This run uses the IHP SG13G2 PDK with a modified .lib file. The gates' delay, capacitance and power values were changed, so the results differ from those of the original IHP SG13G2. The other PDK files (.lef, .gds, wire RC) are unchanged.

## src/rtl/spi_flash_responder_pkg.sv

```systemverilog
// Shared opcodes, FSM state encoding and helpers for the SPI flash responder.
package spi_flash_responder_pkg;

  localparam int unsigned SYNC_STAGES = 2;

  localparam logic [7:0] OP_READ = 8'h03;
  localparam logic [7:0] OP_RDSR = 8'h05;
  localparam logic [7:0] OP_RDID = 8'h9F;

  typedef enum logic [2:0] {
    StIdle   = 3'd0,
    StCmd    = 3'd1,
    StAddr   = 3'd2,
    StDataRd = 3'd3,
    StDataSr = 3'd4,
    StDataId = 3'd5,
    StIgnore = 3'd6
  } state_e;

  // Byte idx of the 3-byte JEDEC ID, MSB first.
  function automatic logic [7:0] id_byte(input logic [23:0] id, input logic [1:0] idx);
    logic [7:0] b;
    case (idx)
      2'd0:    b = id[23:16];
      2'd1:    b = id[15:8];
      default: b = id[7:0];
    endcase
    return b;
  endfunction

endpackage

```

## src/rtl/spi_pin_sync.sv

```systemverilog
// Synchronizes the host CS#/SCLK/IO0 pins into the main clock domain and
// produces single-cycle edge pulses for CS# and SCLK.
module spi_pin_sync
  import spi_flash_responder_pkg::*;
(
  input  logic i_clk,
  input  logic i_rst_n,
  input  logic i_cs_n,
  input  logic i_sclk,
  input  logic i_io0,
  output logic o_io0,
  output logic o_cs_fall,
  output logic o_cs_rise,
  output logic o_sclk_rise,
  output logic o_sclk_fall
);

  logic [SYNC_STAGES-1:0] r_cs_sync;
  logic [SYNC_STAGES-1:0] r_sclk_sync;
  logic [SYNC_STAGES-1:0] r_io0_sync;
  logic                   r_cs_hist;
  logic                   r_sclk_hist;
  logic                   w_cs;
  logic                   w_sclk;

  // CS# resets to its idle (high) level so release of reset never fakes a select.
  always_ff @(posedge i_clk or negedge i_rst_n) begin
    if (!i_rst_n) begin
      r_cs_sync   <= '1;
      r_sclk_sync <= '0;
      r_io0_sync  <= '0;
      r_cs_hist   <= 1'b1;
      r_sclk_hist <= 1'b0;
    end else begin
      r_cs_sync   <= {r_cs_sync[SYNC_STAGES-2:0], i_cs_n};
      r_sclk_sync <= {r_sclk_sync[SYNC_STAGES-2:0], i_sclk};
      r_io0_sync  <= {r_io0_sync[SYNC_STAGES-2:0], i_io0};
      r_cs_hist   <= w_cs;
      r_sclk_hist <= w_sclk;
    end
  end

  assign w_cs        = r_cs_sync[SYNC_STAGES-1];
  assign w_sclk      = r_sclk_sync[SYNC_STAGES-1];
  assign o_io0       = r_io0_sync[SYNC_STAGES-1];
  assign o_cs_fall   = r_cs_hist & ~w_cs;
  assign o_cs_rise   = ~r_cs_hist & w_cs;
  assign o_sclk_rise = ~r_sclk_hist & w_sclk;
  assign o_sclk_fall = r_sclk_hist & ~w_sclk;

endmodule

```

## src/rtl/spi_flash_responder.sv

```systemverilog
// SPI NOR-flash responder (mode 0, single I/O): decodes READ/RDSR/RDID and
// streams bytes from a synchronous byte memory onto IO1.
module spi_flash_responder
  import spi_flash_responder_pkg::*;
#(
  parameter logic [23:0] JEDEC_ID   = 24'hEF4018,
  parameter logic [7:0]  STATUS_VAL = 8'h00
) (
  input  logic        CLK_25M_CKMNG_MAIN_PLD,
  input  logic        PWRGD_P1V2_MAX10_AUX_PLD_R,
  input  logic        spi_cs_n,
  input  logic        spi_clk,
  input  logic        spi_io0,
  output logic        spi_io1_out,
  output logic        spi_io1_oe,
  output logic [23:0] mem_addr,
  output logic        mem_rd,
  input  logic [7:0]  mem_rdata,
  output logic        busy,
  output logic [15:0] bytes_sent,
  output logic        done
);

  logic w_io0, w_cs_fall, w_cs_rise, w_sclk_rise, w_sclk_fall;

  spi_pin_sync u_pin_sync (
    .i_clk       (CLK_25M_CKMNG_MAIN_PLD),
    .i_rst_n     (PWRGD_P1V2_MAX10_AUX_PLD_R),
    .i_cs_n      (spi_cs_n),
    .i_sclk      (spi_clk),
    .i_io0       (spi_io0),
    .o_io0       (w_io0),
    .o_cs_fall   (w_cs_fall),
    .o_cs_rise   (w_cs_rise),
    .o_sclk_rise (w_sclk_rise),
    .o_sclk_fall (w_sclk_fall)
  );

  state_e      r_state,      w_state_nxt;
  logic [4:0]  r_bit_cnt,    w_bit_cnt_nxt;
  logic [23:0] r_rx_shift,   w_rx_shift_nxt;
  logic [7:0]  r_tx_shift,   w_tx_shift_nxt;
  logic [2:0]  r_tx_bit,     w_tx_bit_nxt;
  logic [7:0]  r_next_byte,  w_next_byte_nxt;
  logic [1:0]  r_id_idx,     w_id_idx_nxt;
  logic        r_rd_dly,     w_rd_dly_nxt;
  logic        r_io1_out,    w_io1_out_nxt;
  logic        r_io1_oe,     w_io1_oe_nxt;
  logic [23:0] r_mem_addr,   w_mem_addr_nxt;
  logic        r_mem_rd,     w_mem_rd_nxt;
  logic        r_busy,       w_busy_nxt;
  logic [15:0] r_bytes_sent, w_bytes_sent_nxt;
  logic        r_done,       w_done_nxt;
  logic [23:0] w_rx_bits;

  assign w_rx_bits = {r_rx_shift[22:0], w_io0};

  always_ff @(posedge CLK_25M_CKMNG_MAIN_PLD or negedge PWRGD_P1V2_MAX10_AUX_PLD_R) begin
    if (!PWRGD_P1V2_MAX10_AUX_PLD_R) begin
      r_state      <= StIdle;
      r_bit_cnt    <= '0;
      r_rx_shift   <= '0;
      r_tx_shift   <= '0;
      r_tx_bit     <= '0;
      r_next_byte  <= '0;
      r_id_idx     <= '0;
      r_rd_dly     <= 1'b0;
      r_io1_out    <= 1'b0;
      r_io1_oe     <= 1'b0;
      r_mem_addr   <= '0;
      r_mem_rd     <= 1'b0;
      r_busy       <= 1'b0;
      r_bytes_sent <= '0;
      r_done       <= 1'b0;
    end else begin
      r_state      <= w_state_nxt;
      r_bit_cnt    <= w_bit_cnt_nxt;
      r_rx_shift   <= w_rx_shift_nxt;
      r_tx_shift   <= w_tx_shift_nxt;
      r_tx_bit     <= w_tx_bit_nxt;
      r_next_byte  <= w_next_byte_nxt;
      r_id_idx     <= w_id_idx_nxt;
      r_rd_dly     <= w_rd_dly_nxt;
      r_io1_out    <= w_io1_out_nxt;
      r_io1_oe     <= w_io1_oe_nxt;
      r_mem_addr   <= w_mem_addr_nxt;
      r_mem_rd     <= w_mem_rd_nxt;
      r_busy       <= w_busy_nxt;
      r_bytes_sent <= w_bytes_sent_nxt;
      r_done       <= w_done_nxt;
    end
  end

  always_comb begin
    w_state_nxt      = r_state;
    w_bit_cnt_nxt    = r_bit_cnt;
    w_rx_shift_nxt   = r_rx_shift;
    w_tx_shift_nxt   = r_tx_shift;
    w_tx_bit_nxt     = r_tx_bit;
    w_next_byte_nxt  = r_next_byte;
    w_id_idx_nxt     = r_id_idx;
    // Memory data is valid one clock after the strobe is sampled, i.e. when this is set.
    w_rd_dly_nxt     = r_mem_rd;
    w_io1_out_nxt    = r_io1_out;
    w_io1_oe_nxt     = r_io1_oe;
    w_mem_addr_nxt   = r_mem_addr;
    w_mem_rd_nxt     = 1'b0;
    w_busy_nxt       = r_busy;
    w_bytes_sent_nxt = r_bytes_sent;
    w_done_nxt       = 1'b0;

    if (w_cs_rise) begin
      w_state_nxt  = StIdle;
      w_io1_oe_nxt = 1'b0;
      w_busy_nxt   = 1'b0;
      w_done_nxt   = (r_state == StDataRd);
    end else if (w_cs_fall) begin
      w_state_nxt   = StCmd;
      w_bit_cnt_nxt = '0;
      w_busy_nxt    = 1'b1;
      w_io1_oe_nxt  = 1'b0;
    end else begin
      unique case (r_state)
        StCmd: begin
          if (w_sclk_rise) begin
            w_rx_shift_nxt = w_rx_bits;
            w_bit_cnt_nxt  = r_bit_cnt + 5'd1;
            if (r_bit_cnt == 5'd7) begin
              w_bit_cnt_nxt = '0;
              w_tx_bit_nxt  = '0;
              case (w_rx_bits[7:0])
                OP_READ: begin
                  w_state_nxt      = StAddr;
                  w_bytes_sent_nxt = '0;
                end
                OP_RDSR: begin
                  w_state_nxt    = StDataSr;
                  w_tx_shift_nxt = STATUS_VAL;
                end
                OP_RDID: begin
                  w_state_nxt    = StDataId;
                  w_tx_shift_nxt = id_byte(JEDEC_ID, 2'd0);
                  w_id_idx_nxt   = 2'd1;
                end
                default: w_state_nxt = StIgnore;
              endcase
            end
          end
        end

        StAddr: begin
          if (w_sclk_rise && (r_bit_cnt != 5'd24)) begin
            w_rx_shift_nxt = w_rx_bits;
            w_bit_cnt_nxt  = r_bit_cnt + 5'd1;
            if (r_bit_cnt == 5'd23) begin
              w_mem_addr_nxt = w_rx_bits;
              w_mem_rd_nxt   = 1'b1;
            end
          end
          if (r_rd_dly && (r_bit_cnt == 5'd24)) begin
            w_tx_shift_nxt = mem_rdata;
            w_state_nxt    = StDataRd;
          end
        end

        StDataRd, StDataSr, StDataId: begin
          if ((r_state == StDataRd) && r_rd_dly) w_next_byte_nxt = mem_rdata;
          if (w_sclk_fall) begin
            w_io1_out_nxt  = r_tx_shift[7];
            w_io1_oe_nxt   = 1'b1;
            w_tx_shift_nxt = {r_tx_shift[6:0], 1'b0};
            w_tx_bit_nxt   = r_tx_bit + 3'd1;
            // Prefetch the following byte as soon as the current one starts shifting.
            if ((r_state == StDataRd) && (r_tx_bit == 3'd0)) begin
              w_mem_addr_nxt = r_mem_addr + 24'd1;
              w_mem_rd_nxt   = 1'b1;
            end
            if (r_tx_bit == 3'd7) begin
              if (r_state == StDataRd) begin
                w_tx_shift_nxt   = r_next_byte;
                w_bytes_sent_nxt = r_bytes_sent + 16'd1;
              end else if (r_state == StDataSr) begin
                w_tx_shift_nxt = STATUS_VAL;
              end else begin
                w_tx_shift_nxt = id_byte(JEDEC_ID, r_id_idx);
                w_id_idx_nxt   = (r_id_idx == 2'd2) ? 2'd0 : r_id_idx + 2'd1;
              end
            end
          end
        end

        default: ;
      endcase
    end
  end

  assign spi_io1_out = r_io1_out;
  assign spi_io1_oe  = r_io1_oe;
  assign mem_addr    = r_mem_addr;
  assign mem_rd      = r_mem_rd;
  assign busy        = r_busy;
  assign bytes_sent  = r_bytes_sent;
  assign done        = r_done;

endmodule
```

## config.mk

```make
export PLATFORM = ihp-sg13g2
export DESIGN_NAME = spi_flash_responder
export DESIGN_NICKNAME = d
export VERILOG_FILES = /design/src/rtl/spi_flash_responder_pkg.sv /design/src/rtl/spi_pin_sync.sv /design/src/rtl/spi_flash_responder.sv
export SDC_FILE = /design/constraint.sdc
export NUM_CORES = 1
export LEC_CHECK = 0
export ABC_CLOCK_PERIOD_IN_PS = 3800
export BUFFER_PORTS_ARGS = -buffer_cell sg13g2_buf_4
export CAP_MARGIN = 20
export CELL_PAD_IN_SITES_DETAIL_PLACEMENT = 2
export CELL_PAD_IN_SITES_GLOBAL_PLACEMENT = 2
export CORE_ASPECT_RATIO = 1.75
export CORE_MARGIN = 17
export CORE_UTILIZATION = 44
export CTS_BUF_LIST = sg13g2_buf_4 sg13g2_buf_8 sg13g2_buf_16
export CTS_CLUSTER_DIAMETER = 50
export DETAILED_ROUTE_END_ITERATION = 6
export LIB_FILES = /design/modified/sg13g2_stdcell_typ_1p20V_25C.lib
export PLACE_DENSITY = 0.93
export SYNTH_ARGS = -nofsm -noshare
export SYNTH_HDL_FRONTEND = slang
export SYNTH_SLANG_ARGS = --single-unit
```

## constraint.sdc

```tcl
create_clock -name CLK_25M_CKMNG_MAIN_PLD -period 3.8 [get_ports CLK_25M_CKMNG_MAIN_PLD]
set_clock_uncertainty 0.2 [all_clocks]
set_input_delay 0.76 -clock CLK_25M_CKMNG_MAIN_PLD [delete_from_list [all_inputs] [get_ports CLK_25M_CKMNG_MAIN_PLD]]
set_output_delay 0.76 -clock CLK_25M_CKMNG_MAIN_PLD [all_outputs]
set_load 0.005 [all_outputs]
```

## ihp-sg13g2_excerpts/config.mk

```make
# Some lines of ihp-sg13g2/config.mk
# A value set with ?= is a default, which the design's own settings replace.
export DONT_USE_CELLS += \
sg13g2_lgcp_1 \
sg13g2_sighold \
sg13g2_slgcp_1 \
sg13g2_dfrbp_2
export CORE_MARGIN ?= 17.5
export PLACE_DENSITY ?= 0.65
export MIN_ROUTING_LAYER    ?= Metal2
export MAX_ROUTING_LAYER    ?= Metal5
```

## ihp-sg13g2_excerpts/tech.lef

```lef
# Some lines of ihp-sg13g2/lef/sg13g2_tech.lef
LAYER Metal2
  TYPE ROUTING ;
  DIRECTION VERTICAL ;
  PITCH 0.48 ;
  WIDTH 0.20 ;
END Metal2
LAYER Metal3
  TYPE ROUTING ;
  DIRECTION HORIZONTAL ;
  PITCH 0.42 ;
  WIDTH 0.20 ;
END Metal3
LAYER Metal4
  TYPE ROUTING ;
  DIRECTION VERTICAL ;
  PITCH 0.48 ;
  WIDTH 0.20 ;
END Metal4
LAYER Metal5
  TYPE ROUTING ;
  DIRECTION HORIZONTAL ;
  PITCH 0.42 ;
  WIDTH 0.20 ;
END Metal5
# Some lines of ihp-sg13g2/lef/sg13g2_stdcell.lef
SITE CoreSite
  CLASS CORE ;
  SIZE 0.48 BY 3.78 ;
END CoreSite
```

## ihp-sg13g2_excerpts/setRC.tcl

```tcl
# Some lines of ihp-sg13g2/setRC.tcl
# kohm/um and pF/um, for estimates until the routed wires are extracted.
set_layer_rc -layer Metal2 -resistance 2.53519E-03 -capacitance 1.69121E-04
set_layer_rc -layer Metal3 -resistance 1.54329E-03 -capacitance 1.82832E-04
set_layer_rc -layer Metal4 -resistance 6.31424E-04 -capacitance 1.66454E-04
set_layer_rc -layer Metal5 -resistance 6.84051E-04 -capacitance 8.57431E-05
set_wire_rc -signal -resistance 2.07259E-03 -capacitance 1.73072E-04
set_wire_rc -clock -resistance 2.48603E-03 -capacitance 1.44812E-04
```

## ihp-sg13g2_excerpts/modified/cells.lib

```liberty
/* Modified .lib (not the original IHP SG13G2 values) */
/* An excerpt, not the whole library; the values are the modified ones that the flow read. It holds,
   for a selection of cell families, the type with the most total area after synthesis (run 1). It
   also covers part of the worst setup path after synthesis (run 1). Some of that path's arcs have
   their delay table, with only the index points near the path's slews and loads. Further tables are
   examples, with their first few index points only. Other cells, attributes and tables are omitted.
   */
/* /design/modified/sg13g2_stdcell_typ_1p20V_25C.lib (modified) */
library (sg13g2_stdcell_typ_1p20V_25C) {
  delay_model : table_lookup;
  capacitive_load_unit (1,pf);
  leakage_power_unit : "1pW";
  time_unit : "1ns";
  voltage_unit : "1V";
  input_threshold_pct_fall : 50;
  input_threshold_pct_rise : 50;
  nom_voltage : 1.2;
  output_threshold_pct_fall : 50;
  output_threshold_pct_rise : 50;
  slew_lower_threshold_pct_fall : 20;
  slew_lower_threshold_pct_rise : 20;
  slew_upper_threshold_pct_fall : 80;
  slew_upper_threshold_pct_rise : 80;
  power_lut_template (POWER_7x7ds1) {
    variable_1 : input_transition_time;
    variable_2 : total_output_net_capacitance;
  }
  lu_table_template (TIMING_DELAY_7x7ds1) {
    variable_1 : input_net_transition;
    variable_2 : total_output_net_capacitance;
  }
  power_lut_template (passive_POWER_7x1ds1) {
    variable_1 : input_transition_time;
  }
  cell (sg13g2_a21oi_1) {
    area : 9.072;
    cell_leakage_power : 195.756;
    pin (Y) {
      direction : "output";
      function : "!((A1*A2)+B1)";
      timing () {
        related_pin : "A2";
        timing_sense : negative_unate;
        timing_type : combinational;
        cell_rise (TIMING_DELAY_7x7ds1) {
          index_1 ("0.0186, 0.0966, 0.174");
          index_2 ("0.001, 0.0234");
          values ( \
            "0.0445059, 0.151025", \
            "0.0673308, 0.177906", \
            "0.0811102, 0.200456" \
          );
        }
      }
    }
    pin (A1) {
      direction : "input";
      capacitance : 0.00274267;
    }
    pin (A2) {
      direction : "input";
      capacitance : 0.00277504;
    }
    pin (B1) {
      direction : "input";
      capacitance : 0.00261924;
    }
  }
  cell (sg13g2_and4_1) {
    area : 14.5152;
    cell_leakage_power : 249.131;
    pin (X) {
      direction : "output";
      function : "(A*B*C*D)";
      timing () {
        related_pin : "C";
        timing_sense : positive_unate;
        timing_type : combinational;
        cell_rise (TIMING_DELAY_7x7ds1) {
          index_1 ("0.0186, 0.0966");
          index_2 ("0.001, 0.0234");
          values ( \
            "0.138391, 0.22327", \
            "0.167265, 0.252439" \
          );
        }
      }
    }
    pin (A) {
      direction : "input";
      capacitance : 0.00263044;
    }
    pin (B) {
      direction : "input";
      capacitance : 0.00277033;
    }
    pin (C) {
      direction : "input";
      capacitance : 0.00276522;
    }
    pin (D) {
      direction : "input";
      capacitance : 0.00277406;
    }
  }
  cell (sg13g2_buf_8) {
    area : 23.5872;
    cell_leakage_power : 1627.82;
    pin (X) {
      direction : "output";
      function : "A";
      timing () {
        related_pin : "A";
        timing_sense : positive_unate;
        timing_type : combinational;
        cell_rise (TIMING_DELAY_7x7ds1) {
          index_1 ("0.0186, 0.0966, 0.174");
          index_2 ("0.001, 0.1872, 0.312");
          values ( \
            "0.0625748, 0.144156, 0.193287", \
            "0.10492, 0.187818, 0.236783", \
            "0.132469, 0.217567, 0.266426" \
          );
        }
      }
    }
    pin (A) {
      direction : "input";
      capacitance : 0.00813749;
    }
  }
  cell (sg13g2_dfrbpq_1) {
    area : 48.9888;
    cell_leakage_power : 622.83;
    pin (Q) {
      direction : "output";
      function : "IQ";
      timing () {
        related_pin : "CLK";
        timing_sense : non_unate;
        timing_type : rising_edge;
        cell_rise (TIMING_DELAY_7x7ds1) {
          index_1 ("0.0186, 0.0966");
          index_2 ("0.001, 0.0234, 0.039");
          values ( \
            "0.109418, 0.155089, 0.18541", \
            "0.135718, 0.181791, 0.212194" \
          );
        }
      }
    }
    pin (CLK) {
      direction : "input";
      capacitance : 0.00252041;
      internal_power () {
        rise_power (passive_POWER_7x1ds1) {
          index_1 ("0.0186, 0.0966");
          values ( \
            "0.0141399, 0.0136454" \
          );
        }
      }
    }
    pin (D) {
      direction : "input";
      capacitance : 0.00129185;
    }
    pin (RESET_B) {
      direction : "input";
      capacitance : 0.00462886;
    }
    ff (IQ,IQN) {
      clear : "RESET_B'";
      clocked_on : "CLK";
      next_state : "D";
    }
  }
  cell (sg13g2_inv_1) {
    area : 5.4432;
    cell_leakage_power : 148.058;
    pin (Y) {
      direction : "output";
      function : "!(A)";
      timing () {
        related_pin : "A";
        timing_sense : negative_unate;
        timing_type : combinational;
        cell_rise (TIMING_DELAY_7x7ds1) {
          index_1 ("0.0186, 0.0966");
          index_2 ("0.001, 0.0234");
          values ( \
            "0.0150122, 0.0619747", \
            "0.0290784, 0.0929867" \
          );
        }
      }
    }
    pin (A) {
      direction : "input";
      capacitance : 0.00246601;
    }
  }
  cell (sg13g2_mux2_1) {
    area : 18.144;
    cell_leakage_power : 583.823;
    pin (X) {
      direction : "output";
      function : "(!S*A0)+(S*A1)";
      timing () {
        related_pin : "A0";
        timing_sense : positive_unate;
        timing_type : combinational;
        cell_rise (TIMING_DELAY_7x7ds1) {
          index_1 ("0.0186, 0.0966, 0.174");
          index_2 ("0.001, 0.0234, 0.039");
          values ( \
            "0.0614324, 0.116346, 0.150862", \
            "0.0890472, 0.144219, 0.178811", \
            "0.107839, 0.163705, 0.198408" \
          );
        }
      }
      internal_power () {
        related_pin : "S";
        rise_power (POWER_7x7ds1) {
          index_1 ("0.0186, 0.0966, 0.174");
          index_2 ("0.001, 0.0234, 0.039");
          values ( \
            "0.00671681, 0.00699845, 0.0070188", \
            "0.00664922, 0.00691658, 0.0069598", \
            "0.00662613, 0.0068411, 0.00688668" \
          );
        }
      }
    }
    pin (A0) {
      direction : "input";
      capacitance : 0.00272494;
    }
    pin (A1) {
      direction : "input";
      capacitance : 0.00282692;
    }
    pin (S) {
      direction : "input";
      capacitance : 0.0049493;
    }
  }
  cell (sg13g2_nand2_1) {
    area : 7.2576;
    cell_leakage_power : 180.365;
    pin (Y) {
      direction : "output";
      function : "!(A*B)";
    }
    pin (A) {
      direction : "input";
      capacitance : 0.00328996;
    }
    pin (B) {
      direction : "input";
      capacitance : 0.00339506;
    }
  }
  cell (sg13g2_nand4_1) {
    area : 10.8864;
    pin (Y) {
      direction : "output";
      function : "!(A*B*C*D)";
      timing () {
        related_pin : "D";
        timing_sense : negative_unate;
        timing_type : combinational;
        cell_fall (TIMING_DELAY_7x7ds1) {
          index_1 ("0.0186, 0.0966");
          index_2 ("0.001, 0.0234");
          values ( \
            "0.0497738, 0.156534", \
            "0.0652764, 0.173991" \
          );
        }
      }
    }
    pin (A) {
      direction : "input";
      capacitance : 0.00327297;
    }
    pin (B) {
      direction : "input";
      capacitance : 0.00343179;
    }
    pin (C) {
      direction : "input";
      capacitance : 0.00345314;
    }
    pin (D) {
      direction : "input";
      capacitance : 0.00341925;
    }
  }
  cell (sg13g2_nor2_1) {
    area : 7.2576;
    cell_leakage_power : 151.75;
    pin (Y) {
      direction : "output";
      function : "!(A+B)";
      timing () {
        related_pin : "A";
        timing_sense : negative_unate;
        timing_type : combinational;
        cell_rise (TIMING_DELAY_7x7ds1) {
          index_1 ("0.0186, 0.0966");
          index_2 ("0.001, 0.0234");
          values ( \
            "0.0289441, 0.119313", \
            "0.0452713, 0.140788" \
          );
        }
      }
    }
    pin (A) {
      direction : "input";
      capacitance : 0.00364882;
    }
    pin (B) {
      direction : "input";
      capacitance : 0.00350287;
    }
  }
  cell (sg13g2_o21ai_1) {
    area : 9.072;
    cell_leakage_power : 196.292;
    pin (Y) {
      direction : "output";
      function : "!((A1+A2)*B1)";
      timing () {
        related_pin : "A1";
        timing_sense : negative_unate;
        timing_type : combinational;
        cell_rise (TIMING_DELAY_7x7ds1) {
          index_1 ("0.0186, 0.0966, 0.174");
          index_2 ("0.001, 0.0234");
          values ( \
            "0.0655047, 0.219154", \
            "0.0934413, 0.250911", \
            "0.111606, 0.27809" \
          );
        }
      }
      internal_power () {
        related_pin : "B1";
        rise_power (POWER_7x7ds1) {
          index_1 ("0.0186, 0.0966");
          index_2 ("0.001, 0.0234");
          values ( \
            "0.00207137, 0.00269951", \
            "0.00188378, 0.00241082" \
          );
        }
      }
    }
    pin (A1) {
      direction : "input";
      capacitance : 0.00289953;
    }
    pin (A2) {
      direction : "input";
      capacitance : 0.00287292;
    }
    pin (B1) {
      direction : "input";
      capacitance : 0.00276028;
    }
  }
  cell (sg13g2_or2_1) {
    area : 9.072;
    cell_leakage_power : 142.47;
    pin (X) {
      direction : "output";
      function : "(A+B)";
    }
    pin (A) {
      direction : "input";
      capacitance : 0.00283906;
    }
    pin (B) {
      direction : "input";
      capacitance : 0.00264169;
    }
  }
  cell (sg13g2_or3_1) {
    area : 12.7008;
    pin (X) {
      direction : "output";
      function : "(A+B+C)";
      timing () {
        related_pin : "C";
        timing_sense : positive_unate;
        timing_type : combinational;
        cell_fall (TIMING_DELAY_7x7ds1) {
          index_1 ("0.0186, 0.0966, 0.174");
          index_2 ("0.001, 0.0234");
          values ( \
            "0.0799744, 0.133026", \
            "0.100327, 0.15384", \
            "0.116699, 0.171141" \
          );
        }
      }
    }
    pin (A) {
      direction : "input";
      capacitance : 0.00298336;
    }
    pin (B) {
      direction : "input";
      capacitance : 0.00290677;
    }
    pin (C) {
      direction : "input";
      capacitance : 0.00276354;
    }
  }
  cell (sg13g2_xor2_1) {
    area : 14.5152;
    cell_leakage_power : 240.262;
    pin (X) {
      direction : "output";
      function : "(A^B)";
      timing () {
        related_pin : "A";
        timing_sense : non_unate;
        timing_type : combinational;
        cell_rise (TIMING_DELAY_7x7ds1) {
          index_1 ("0.0186, 0.0966");
          index_2 ("0.001, 0.0234");
          values ( \
            "0.0651861, 0.21164", \
            "0.096947, 0.248381" \
          );
        }
      }
    }
    pin (A) {
      direction : "input";
      capacitance : 0.00614744;
    }
    pin (B) {
      direction : "input";
      capacitance : 0.0054951;
    }
  }
}
```

(results with the modified .lib)
The excerpt's cells in the synthesized netlist (run 1)
{ "synth_cells_by_type": {"columns": ["lib_cell", "n", "total_area_um2"], "rows": [
  ["dfrbpq_1", 106, 5192.8],
  ["mux2_1", 44, 798.3],
  ["o21ai_1", 78, 707.6],
  ["a21oi_1", 53, 480.8],
  ["nand2_1", 36, 261.3],
  ["nor2_1", 33, 239.5],
  ["buf_8", 10, 235.9],
  ["nand4_1", 13, 141.5],
  ["and4_1", 8, 116.1],
  ["inv_1", 19, 103.4],
  ["or2_1", 9, 81.6],
  ["xor2_1", 5, 72.6],
  ["or3_1", 4, 50.8],
  ["types not in the excerpt (20)", 162, 1728.7],
  ["total", 580, 10211.0]
]} }

Worst setup path after synthesis (run 1), arc by arc
OpenSTA, ideal clock, no wires.
{ "synth_path_start": {"path_kind": "register to register", "launch_clock_arrival_ns": 0.0000} }
{ "synth_path_arcs": {"columns": ["lib_cell", "arc", "edge_in_out", "in_slew_ns", "fanout", "output_load_pF", "arc_delay_ns", "t_out_ns"], "rows": [
  ["dfrbpq_1", "CLK -> Q", "rise -> rise", 0.0000, 2, 0.0133, 0.1281, 0.1281],
  ["buf_8", "A -> X", "rise -> rise", 0.0450, 6, 0.0181, 0.0844, 0.2126],
  ["and4_1", "B -> X", "rise -> rise", 0.0267, 1, 0.0083, 0.1608, 0.3734],
  ["buf_8", "A -> X", "rise -> rise", 0.0602, 5, 0.0157, 0.0916, 0.4650],
  ["and4_1", "C -> X", "rise -> rise", 0.0262, 1, 0.0083, 0.1688, 0.6338],
  ["buf_8", "A -> X", "rise -> rise", 0.0604, 6, 0.0199, 0.0936, 0.7274],
  ["and3_2", "C -> X", "rise -> rise", 0.0285, 4, 0.0143, 0.1577, 0.8851],
  ["nand4_1", "D -> Y", "rise -> fall", 0.0571, 2, 0.0054, 0.0784, 0.9635],
  ["or3_1", "C -> X", "fall -> fall", 0.0612, 1, 0.0027, 0.0952, 1.0587],
  ["a21oi_1", "A2 -> Y", "fall -> rise", 0.0240, 1, 0.0013, 0.0474, 1.1062]
]} }
{ "synth_path_end": {"arrival_ns": 1.1062, "required_time_ns": 3.5160, "setup_slack_ns": 2.4099} }

(results with the modified .lib)
==> results of run 1 <==
-- critical path, stage by stage (launching register included) --
cell      delay (ps)
dfrbpq_1         190
buf_1            220
inv_1            110
nor4_1           130
a21oi_1          120
nor3_2           170
buf_1            210
buf_1            210
buf_1            210
a21oi_1          100
a21oi_1           70
-- logic make-up (layout without fill, tap and decap cells) --
kind of cell | after synthesis | count (layout) | share of synthesized area, %
xor+xnor | 5 | 5 | 0.711
simple gates | 200 | 200 | 18.5
mux | 44 | 44 | 7.82
buf+inv | 69 | 151 | 7.48
compound gates | 156 | 156 | 14.7
flops | 106 | 106 | 50.9
-- through the flow --
step / total power [mW] / util [%] / area, µm² / std cells
3_5_place_dp: 2.17 / 47.5 / 10700 / 634
3_3_place_gp: 2.16 / 47.5 / 10700 / 634
6_report: 3.18 / 51.4 / 11600 / 662
2_1_floorplan: 2.12 / - / 10200 / 580
4_1_cts: 3.19 / 51.4 / 11600 / 662
5_1_grt: 3.25 / 51.4 / 11600 / 662
-- synth_stat cells, drive strengths merged (10+ instances only) --
| cell type | count |
|---|---|
| a21oi | 53 |
| nor2 | 34 |
| mux2 | 44 |
| nor3 | 12 |
| nand4 | 13 |
| nor2b | 10 |
| nand2b | 17 |
| dfrbpq | 106 |
| buf | 50 |
| a22oi | 11 |
| nand2 | 36 |
| o21ai | 78 |
| nand3 | 24 |
| inv | 19 |
-- flip-flops by register name, indices dropped and copies added, names as in the netlist --
register,cells
u_pin_sync.r_cs_hist,1
spi_io1_out,1
done,1
r_tx_shift,8
u_pin_sync.r_cs_sync,2
bytes_sent,16
r_next_byte,8
r_id_idx,2
r_rd_dly,1
u_pin_sync.r_sclk_hist,1
busy,1
r_rx_shift,23
u_pin_sync.r_io0_sync,2
spi_io1_oe,1
r_bit_cnt,5
mem_rd,1
r_tx_bit,3
r_state,3
u_pin_sync.r_sclk_sync,2
mem_addr,24
-- final timing paths --
check	depth (start not counted)	from	endpoint
max in group asynchronous	5	PWRGD_P1V2_MAX10_AUX_PLD_R	u_pin_sync.r_sclk_hist$_DFF_PN0_
hold reg to reg	2	u_pin_sync.r_io0_sync[1]$_DFF_PN0_	mem_addr[0]$_DFFE_PN0P_
hold / removal	2	u_pin_sync.r_io0_sync[1]$_DFF_PN0_	mem_addr[0]$_DFFE_PN0P_
min in group asynchronous	1	PWRGD_P1V2_MAX10_AUX_PLD_R	r_tx_shift[3]$_DFFE_PN0P_
setup reg to reg	10	r_state[0]$_DFFE_PN0P_	mem_addr[7]$_DFFE_PN0P_
setup / recovery	10	r_state[0]$_DFFE_PN0P_	mem_addr[7]$_DFFE_PN0P_
-- routing by layer --
layer / vias to the layer above / wire (µm)
Metal2: 2440 / 14800
Metal5: - / 0
Metal3: 163 / 8740
Metal1: 2307 / -
Metal4: 0 / 1210
-- power groups by stage --
stage                     clock network, mW  registers [mW]  logic, mW
after floorplan                           0            2.02     0.0947
after CTS                              1.03            2.03      0.129
after detailed placement                  0            2.05      0.120
final                                  1.02            2.03      0.131
after global placement                    0            2.04      0.114
after global routing                   1.07            2.03      0.141
-- final cells by class --
type / count / area share (%)
clock inverters: 6 / 0.282
flip-flops and latches: 106 / 44.8
inverters: 19 / 0.893
multi-input cells: 405 / 36.7
repair buffers: 109 / 10.8
clock buffers: 17 / 6.47
==> results.py, run 1 <==
metrics = {
    "outcome": {
        "outcome": "complete, but fails checks",
        "violations": "fanout limit",
    },
    "floorplan": {
        "coreArea_um2": 22500,
        "num_rows": 52,
        "io_pins": 58,
        "die_h_um": 236,
        "die_x_um": 149,
        "num_tap_cells": 0,
        "dieArea_um2": 35100,
        "initial_utilization_pct": 45.3,
    },
    "sta": {
        "hold_viol": 0,
        "maxSlewViolCount": 0,
        "setup_violations": 0,
        "grt_setup_unrepaired": "false",
        "fin_ws_ps": 1780,
        "slew_headroom_pct": 80.4,
        "finalCritPeriodShare_pct": 53.2,
        "holdWs_ps": 12.2,
        "period_minus_slack_ps": 2020,
        "fmax_ghz": 0.495,
        "setup_tns_ps": 0,
        "drv_fanout": 1,
        "worstMarginPinSlew_ps": 491,
    },
    "worst_setup_path": {
        "path_class": "reg -> reg",
        "cp.required_ps": 3850,
        "end_kind": "register",
        "critical_path_arrival_ps": 2070,
        "worstPathMaxFanout": 8,
        "regToRegSetupSlack_ps": 1780,
        "worst_setup_path_start_kind": "register",
    },
    "layout": {
        "nNetsFinal": 671,
        "ff_latch_area_um2": 5190,
        "drive_gt1_share_pct": 12.1,
        "antenna_cells": 0,
        "fillCellCount": 1373,
        "final_common_cell": "dfrbpq_1",
        "multi_input_area_um2": 4250,
        "final_cell_mix": "106 x dfrbpq_1, 78 x o21ai_1, 57 x buf_4, 53 x a21oi_1, 47 x buf_1",
        "areaGrowthSynthToFinish_pct": 13.4,
    },
    "power_and_ir_drop": {
        "pwr-share-seq_pct": 63.8,
        "p_sw_mw": 0.437,
        "combPwrFrac_pct": 4.1,
        "switching_share_pct": 13.7,
        "peakVddDrop_v": 0.00301,
        "internal_power_mw": 2.75,
        "p_clk_share_pct": 32.1,
        "p_per_area_nw_per_um2": 275,
        "leakagePower_nw": 932,
    },
    "drt": {
        "vias": 4910,
        "wl_mm": 24.8,
        "drcViolationCount": 0,
        "drt_pre_antenna_iters": 4,
        "via_per_inst": 7.42,
        "ant_nets": 0,
        "drt_iter0_markers": 360,
        "post_drt_wl_per_cell_um": 37.4,
    },
    "global_route": {
        "grt_max_degree": 17,
        "grt_pass1_vias": 4963,
        "grt_pass1_wl_mm": 37.9,
        "overflow": 0,
        "use_metal3_pct": 11.2,
        "antenna_found_initial": 0,
        "busiest_layer": "Metal2",
        "grtUsagemetal2_pct": 29.2,
        "grt_use_total_pct": 9.72,
        "use_metal4_pct": 0.397,
    },
    "synthesis": {
        "syn_avg_cell_area_um2": 17.6,
        "yosys.area.top_type_share_pct": 50.9,
        "synth_area_leaders": "dfrbpq_1 51%, mux2_1 7.8%, o21ai_1 6.9%, a21oi_1 4.7%, nand2_1 2.6%",
        "ys_types": 33,
        "syn_nets": 593,
        "ys_warn_count": 1,
        "ys_ff_latch": 106,
        "yosysSeqAreaShare_pct": 50.9,
        "yosys_most_used_dff": "dfrbpq_1",
        "synthCells": 580,
        "syn_area_um2": 10200,
        "yosys.area.top_type": "dfrbpq_1",
    },
    "clocking": {
        "cts_setup_buffers": 0,
        "cts_resized": 0,
        "cts-buffers-inserted": 17,
        "clock_sinks": 106,
        "htree_levels": 4,
        "path_clk_slew_ps": 40,
        "root_buffer": "buf_8",
        "clk_path_buf_depth": 2,
        "insertion_delay_ps": 330,
        "cts_tree": "done",
        "cts_hold_buf": 5,
    },
    "placement": {
        "port_buffers": 57,
        "dpl_worst_slack_ps": 1670,
        "dpl.hpwl_mm": 17.8,
        "gp_congestion": 0.500,
    },
    "min_path": {
        "hold_path_class": "reg -> reg",
    },
    "run": {
        "drv_cap": 0,
    },
}
(Power assumes the default switching activity.)
==> run 2, diff against run 1 <==
Settings changed: ABC_AREA set to 1, ABC_CLOCK_PERIOD_IN_PS 3800 to 1850, CORE_UTILIZATION 44 to 35, PLACE_DENSITY 0.93 to 0.83.
Clock period 3.8 ns to 1.85 ns, I/O delays scaled along.
(results with the modified .lib)
==> results.py, run 2 <==
metrics = {
    "worst_setup_path": {
        "r2r-start": "r_state[1]$_DFFE_PN0P_",
        "critical_path_arrival_ps": 1650,
        "max_stage_delay_ps": 200,
        "end_kind": "register",
        "cp.required_ps": 1890,
        "crit_path_top_delay_cell": "o21ai_1",
        "worstPathMaxFanout": 7,
        "regToRegSetupSlack_ps": 240,
        "path_class": "reg -> reg",
        "worst_setup_path_start_kind": "register",
        "worstPathCellList": "inv_1 -> nor2_1 -> inv_1 -> nor2_1 -> o21ai_1 -> nand3_1 -> buf_1 -> buf_1 -> nor2_1 -> a21oi_1",
        "reg2reg_to": "r_rx_shift[9]$_DFFE_PN0P_",
        "rr_worst_depth": 10,
        "timing.critical_path.mode_cell": "nor2_1",
        "path_buf_inv": 4,
        "path_delay_family": "buffers and inverters",
    },
    "clocking": {
        "cts_tree": "done",
        "cts_setup_buffers": 0,
        "cts_resized": 0,
        "clk_path_buf_depth": 2,
        "insertion_delay_ps": 330,
        "cts_hold_buf": 17,
        "htree_levels": 4,
        "root_buffer": "buf_8",
        "path_clk_slew_ps": 30,
        "cts-buffers-inserted": 17,
        "clock_sinks": 106,
    },
    "sta": {
        "setup_violations": 0,
        "grt_setup_unrepaired": "false",
        "period_minus_slack_ps": 1610,
        "worstMarginPinSlew_ps": 255,
        "finalCritPeriodShare_pct": 87.0,
        "hold_viol": 0,
        "setup_tns_ps": 0,
        "maxSlewViolCount": 0,
        "fmax_ghz": 0.621,
        "slew_headroom_pct": 89.8,
        "drv_fanout": 1,
        "holdWs_ps": 2.20,
    },
    "power_and_ir_drop": {
        "combPwrFrac_pct": 24.2,
        "p_sw_mw": 2.43,
        "p_clk_share_pct": 20.4,
        "p_per_area_nw_per_um2": 873,
        "finalPower_mw": 10.2,
        "peakVddDrop_v": 0.00936,
        "leakagePower_nw": 1220,
        "pwr-share-seq_pct": 55.4,
        "switching_share_pct": 23.8,
        "internal_power_mw": 7.79,
    },
    "synthesis": {
        "ys_types": 29,
        "netlist_top_cells_count": "111 x inv_1, 106 x dfrbpq_1, 97 x nand2_1, 58 x a21oi_1, 57 x nor2_1",
        "synthCells": 640,
        "post-synth-top-count-cell": "inv_1",
        "syn_avg_cell_area_um2": 15.1,
        "ys_warn_count": 1,
        "syn_area_um2": 9630,
        "ys_ff_latch": 106,
        "yosys_most_used_dff": "dfrbpq_1",
        "synth_area_leaders": "dfrbpq_1 54%, nand2_1 7.3%, inv_1 6.3%, a21oi_1 5.5%, o21ai_1 5.1%",
        "syn_nets": 653,
        "yosys.area.top_type_share_pct": 53.9,
        "yosys.area.top_type": "dfrbpq_1",
        "yosysSeqAreaShare_pct": 53.9,
    },
    "min_path": {
        "min_from": "r_next_byte[4]$_DFFE_PN0P_",
        "hold_path_class": "reg -> reg",
        "hold_depth": 2,
        "min_to": "r_next_byte[4]$_DFFE_PN0P_",
    },
    "floorplan": {
        "dieArea_um2": 40400,
        "coreArea_um2": 26900,
        "die_x_um": 159,
        "io_pins": 58,
        "initial_utilization_pct": 35.8,
        "num_tap_cells": 0,
        "die_h_um": 253,
        "num_rows": 57,
    },
    "drt": {
        "wl_metal2_mm": 14.0,
        "drt_iter0_markers": 215,
        "dr_wl_metal3_mm": 8.07,
        "vias": 4716,
        "wl_mm": 22.7,
        "post_drt_wl_per_cell_um": 29.6,
        "ant_nets": 0,
        "wl_metal4_um": 574,
        "via_per_inst": 6.16,
        "drt_pre_antenna_iters": 4,
        "drcViolationCount": 0,
    },
    "layout": {
        "drive_gt1_share_pct": 12.9,
        "areaGrowthSynthToFinish_pct": 21.6,
        "final_cell_mix": "117 x inv_1, 106 x dfrbpq_1, 97 x nand2_1, 58 x a21oi_1",
        "final_common_cell": "inv_1",
        "largest_reg_flops": 24,
        "nNetsFinal": 774,
        "utilization_pct": 43.6,
        "antenna_cells": 0,
        "instances_no_fill": 765,
    },
    "placement": {
        "dpl.hpwl_mm": 17.8,
        "dp.cells": 725,
        "gp_congestion": 0.497,
        "port_buffers": 57,
    },
    "outcome": {
        "outcome": "complete, but fails checks",
        "violations": "fanout limit",
    },
    "global_route": {
        "antenna_found_initial": 0,
        "grt_max_degree": 17,
        "grt_pass1_wl_mm": 35.6,
        "overflow": 0,
        "grt_pass1_vias": 4971,
        "grt_use_total_pct": 7.73,
    },
    "run": {
        "drv_cap": 0,
    },
}
[run 2: cell count changes after synthesis, sizes merged, moves of 24 or more]
cell,delta
nand2,+63
nor2,+28
o21ai,-24
inv,+98
mux2,-31
buf,-30
[run 2: layer usage]
layer	part of all wire (%)	global-route usage, %
Metal2	62	23.1
Metal3	36	9.47
Metal4	2.5	0
Metal5	0.19	0
[run 2: kinds of logic after synthesis]
family          after synthesis  synth area share (%)
compound gates              140                  14.1
mux                          13                  2.45
buf+inv                     137                  8.44
xor+xnor                      2                 0.301
flops                       106                  53.9
simple gates                242                  20.8
[run 2: final cells by class]
type / instances / area [µm²]
repair buffers: 122 / 1460
multi-input cells: 397 / 3630
fillers: 1774 / 15200
clock inverters: 6 / 32.7
inverters: 117 / 648
clock buffers: 17 / 749
flip-flops and latches: 106 / 5190
[run 2: per-stage QoR]
step	instance area [µm²]	setup WS [ps]
after floorplan	9630	642
after global placement	10700	339
after detailed placement	10700	260
after CTS	11700	242
after global routing	11700	58.2
final	11700	240
[run 2: how the worst max path moves through the flow]
| stage | startpoint | end | depth (start not counted) |
|---|---|---|---|
| 2_1_floorplan | r_bit_cnt[0]$_DFFE_PN0P_ | bytes_sent[15]$_DFFE_PN0P_ | 15 |
| 3_3_place_gp | r_state[1]$_DFFE_PN0P_ | mem_addr[4]$_DFFE_PN0P_ | 10 |
| 3_5_place_dp | r_state[1]$_DFFE_PN0P_ | bytes_sent[5]$_DFFE_PN0P_ | 14 |
| 4_1_cts | r_state[1]$_DFFE_PN0P_ | r_rx_shift[5]$_DFFE_PN0P_ | 9 |
| 5_1_grt | r_state[1]$_DFFE_PN0P_ | r_rx_shift[5]$_DFFE_PN0P_ | 9 |
| 6_report | r_state[1]$_DFFE_PN0P_ | r_rx_shift[9]$_DFFE_PN0P_ | 10 |
[run 2: power groups by stage]
stage          clock network, mW  logic, mW  registers (mW)
2_1_floorplan                  0       1.48            5.56
5_1_grt                     2.21       2.75            5.73
3_5_place_dp                   0       2.44            5.71
4_1_cts                     2.12       2.50            5.67
3_3_place_gp                   0       2.32            5.67
6_report                    2.09       2.47            5.66
[run 2: tightest hold or removal path: cells and delay by family, from the launching register on]
kind | cells | cell delay (ps)
compound gates | 1 | 40
buf+inv | 1 | 30
flops | 1 | 120
==> run 3, diff against run 2 <==
Settings changed: BUFFER_PORTS_ARGS -buffer_cell sg13g2_buf_4 to not set, CELL_PAD_IN_SITES_DETAIL_PLACEMENT 2 to 0, CELL_PAD_IN_SITES_GLOBAL_PLACEMENT 2 to 1, CORE_UTILIZATION 35 to 44, DONT_BUFFER_PORTS set to 1, PLACE_DENSITY 0.83 to 0.82.
(results with the modified .lib)
==> results.py, run 3 (synthesized netlist as in run 2, its figures left out) <==
metrics = {
    "outcome": {
        "outcome": "complete, but fails checks",
        "violations": "hold timing, fanout limit",
    },
    "power_and_ir_drop": {
        "p_clk_share_pct": 21.3,
        "finalPower_mw": 9.70,
        "pwr-share-seq_pct": 58.6,
        "p_sw_mw": 2.20,
        "peakVddDrop_v": 0.00623,
        "combPwrFrac_pct": 20.1,
        "switching_share_pct": 22.7,
        "internal_power_mw": 7.50,
        "p_per_area_nw_per_um2": 897,
        "leakagePower_nw": 896,
    },
    "sta": {
        "setup_tns_ps": 0,
        "maxSlewViolCount": 0,
        "finalCritPeriodShare_pct": 87.2,
        "holdWs_ps": -67.5,
        "period_minus_slack_ps": 1610,
        "fmax_ghz": 0.620,
        "worstMarginPinSlew_ps": 294,
        "fin_ws_ps": 237,
        "hold_viol": 59,
        "drv_fanout": 2,
        "grt_setup_unrepaired": "false",
        "slew_headroom_pct": 88.3,
        "setup_violations": 0,
    },
    "worst_setup_path": {
        "end_kind": "register",
        "cp.required_ps": 1900,
        "reg2reg_to": "mem_addr[15]$_DFFE_PN0P_",
        "r2r-start": "r_state[1]$_DFFE_PN0P_",
        "regToRegSetupSlack_ps": 240,
        "critPathCapture": "mem_addr[15]$_DFFE_PN0P_",
        "critPathLaunch": "r_state[1]$_DFFE_PN0P_",
        "worstPathMaxFanout": 8,
        "rr_worst_depth": 14,
        "critical_path_arrival_ps": 1660,
        "path_class": "reg -> reg",
        "worst_setup_path_start_kind": "register",
    },
    "drt": {
        "via_per_inst": 6.45,
        "wl_mm": 18.2,
        "vias": 4456,
        "ant_nets": 0,
        "drcViolationCount": 0,
        "dr_wl_metal3_mm": 7.17,
        "post_drt_wl_per_cell_um": 26.3,
        "wl_metal4_um": 716,
        "drt_pre_antenna_iters": 4,
        "wl_metal2_mm": 10.3,
        "drt_iter0_markers": 306,
    },
    "floorplan": {
        "dieArea_um2": 33500,
        "die_x_um": 146,
        "num_rows": 51,
        "coreArea_um2": 21500,
        "num_tap_cells": 0,
        "initial_utilization_pct": 44.9,
        "io_pins": 58,
        "die_h_um": 230,
    },
    "clocking": {
        "path_clk_slew_ps": 30,
        "htree_levels": 4,
        "root_buffer": "buf_8",
        "clk_path_buf_depth": 2,
        "insertion_delay_ps": 340,
        "clock_sinks": 106,
        "cts_tree": "done",
        "cts-buffers-inserted": 17,
        "cts_setup_buffers": 0,
        "cts_resized": 0,
    },
    "layout": {
        "final_cell_mix": "117 x inv_1, 106 x dfrbpq_1, 97 x nand2_1, 58 x a21oi_1, 57 x nor2_1",
        "drive_gt1_share_pct": 5.35,
        "areaGrowthSynthToFinish_pct": 12.3,
        "postLayoutCellArea_um2": 10800,
        "largest_reg_flops": 24,
        "nNetsFinal": 700,
        "antenna_cells": 0,
        "final_common_cell": "inv_1",
        "fillCellCount": 1220,
    },
    "placement": {
        "port_buffers": 0,
        "placed_area_um2": 9660,
        "dpl_worst_slack_ps": 248,
        "gp_congestion": 0.483,
        "dpl.hpwl_mm": 13.4,
    },
    "global_route": {
        "grt_use_total_pct": 7.54,
        "overflow": 0,
        "grt_pass1_wl_mm": 28.3,
        "grt_pass1_vias": 4243,
        "grt_max_degree": 107,
        "antenna_found_initial": 0,
    },
    "run": {
        "drv_cap": 0,
    },
    "min_path": {
        "hold_path_class": "in -> async",
    },
}
run 3: cell type report:
class	instances	area [µm²]	share of cell area, %
flip-flops and latches	106	5190	48.0
inverters	117	648	5.99
clock inverters	6	32.7	0.302
multi-input cells	397	3630	33.5
repair buffers	48	568	5.25
clock buffers	17	749	6.93
run 3: worst min path at each step:
stage / startpoint / depth (start not counted) / slack [ps] / end
5_1_grt: mem_rdata[2] / 3 / 2 / r_tx_shift[2]$_DFFE_PN0P_
3_5_place_dp: u_pin_sync.r_cs_sync[0]$_DFF_PN1_ / 0 / -70 / u_pin_sync.r_cs_sync[1]$_DFF_PN1_
4_1_cts: PWRGD_P1V2_MAX10_AUX_PLD_R / 0 / -50 / r_rx_shift[15]$_DFFE_PN0P_
2_1_floorplan: u_pin_sync.r_cs_sync[0]$_DFF_PN1_ / 0 / -70 / u_pin_sync.r_cs_sync[1]$_DFF_PN1_
6_report: PWRGD_P1V2_MAX10_AUX_PLD_R / 0 / -70 / mem_addr[8]$_DFFE_PN0P_
3_3_place_gp: u_pin_sync.r_cs_sync[0]$_DFF_PN1_ / 0 / -70 / u_pin_sync.r_cs_sync[1]$_DFF_PN1_
run 3: layer usage:
metal	up-vias	global-route usage, %	part of all wire [%]
Metal5	-	0	0.055
Metal4	2	0	3.9
Metal3	129	10.5	39
Metal2	2056	21.0	57
Metal1	2269	-	-
run 3: critical path: stages (launching register included):
cell	delay (ps)
dfrbpq_1	140
inv_1	30
nor2_1	30
nand2_1	50
inv_2	40
nor2_2	100
inv_2	70
o21ai_1	100
nand4_1	90
nor2_1	140
inv_1	130
buf_1	220
a21o_1	130
inv_1	30
a22oi_1	40
run 3: timing repair:
item,in CTS,in global routing
endpoints found under the hold margin,66,46
hold buffers,18,3
setup endpoints to repair,0,0
run 3: through the flow:
stage	utilization [%]	instances
after CTS	50.0	688
after floorplan	-	640
final	50.4	691
after global routing	50.4	691
after global placement	45.0	647
after detailed placement	45.0	647
run 3: power groups by stage:
stage                     Combinational [mW]  Clock (mW)  Sequential [mW]
after floorplan                         1.48           0             5.56
after global placement                  1.82           0             5.73
after detailed placement                1.87           0             5.74
after CTS                               1.93        2.10             5.71
after global routing                    2.17        2.19             5.77
final                                   1.95        2.07             5.68
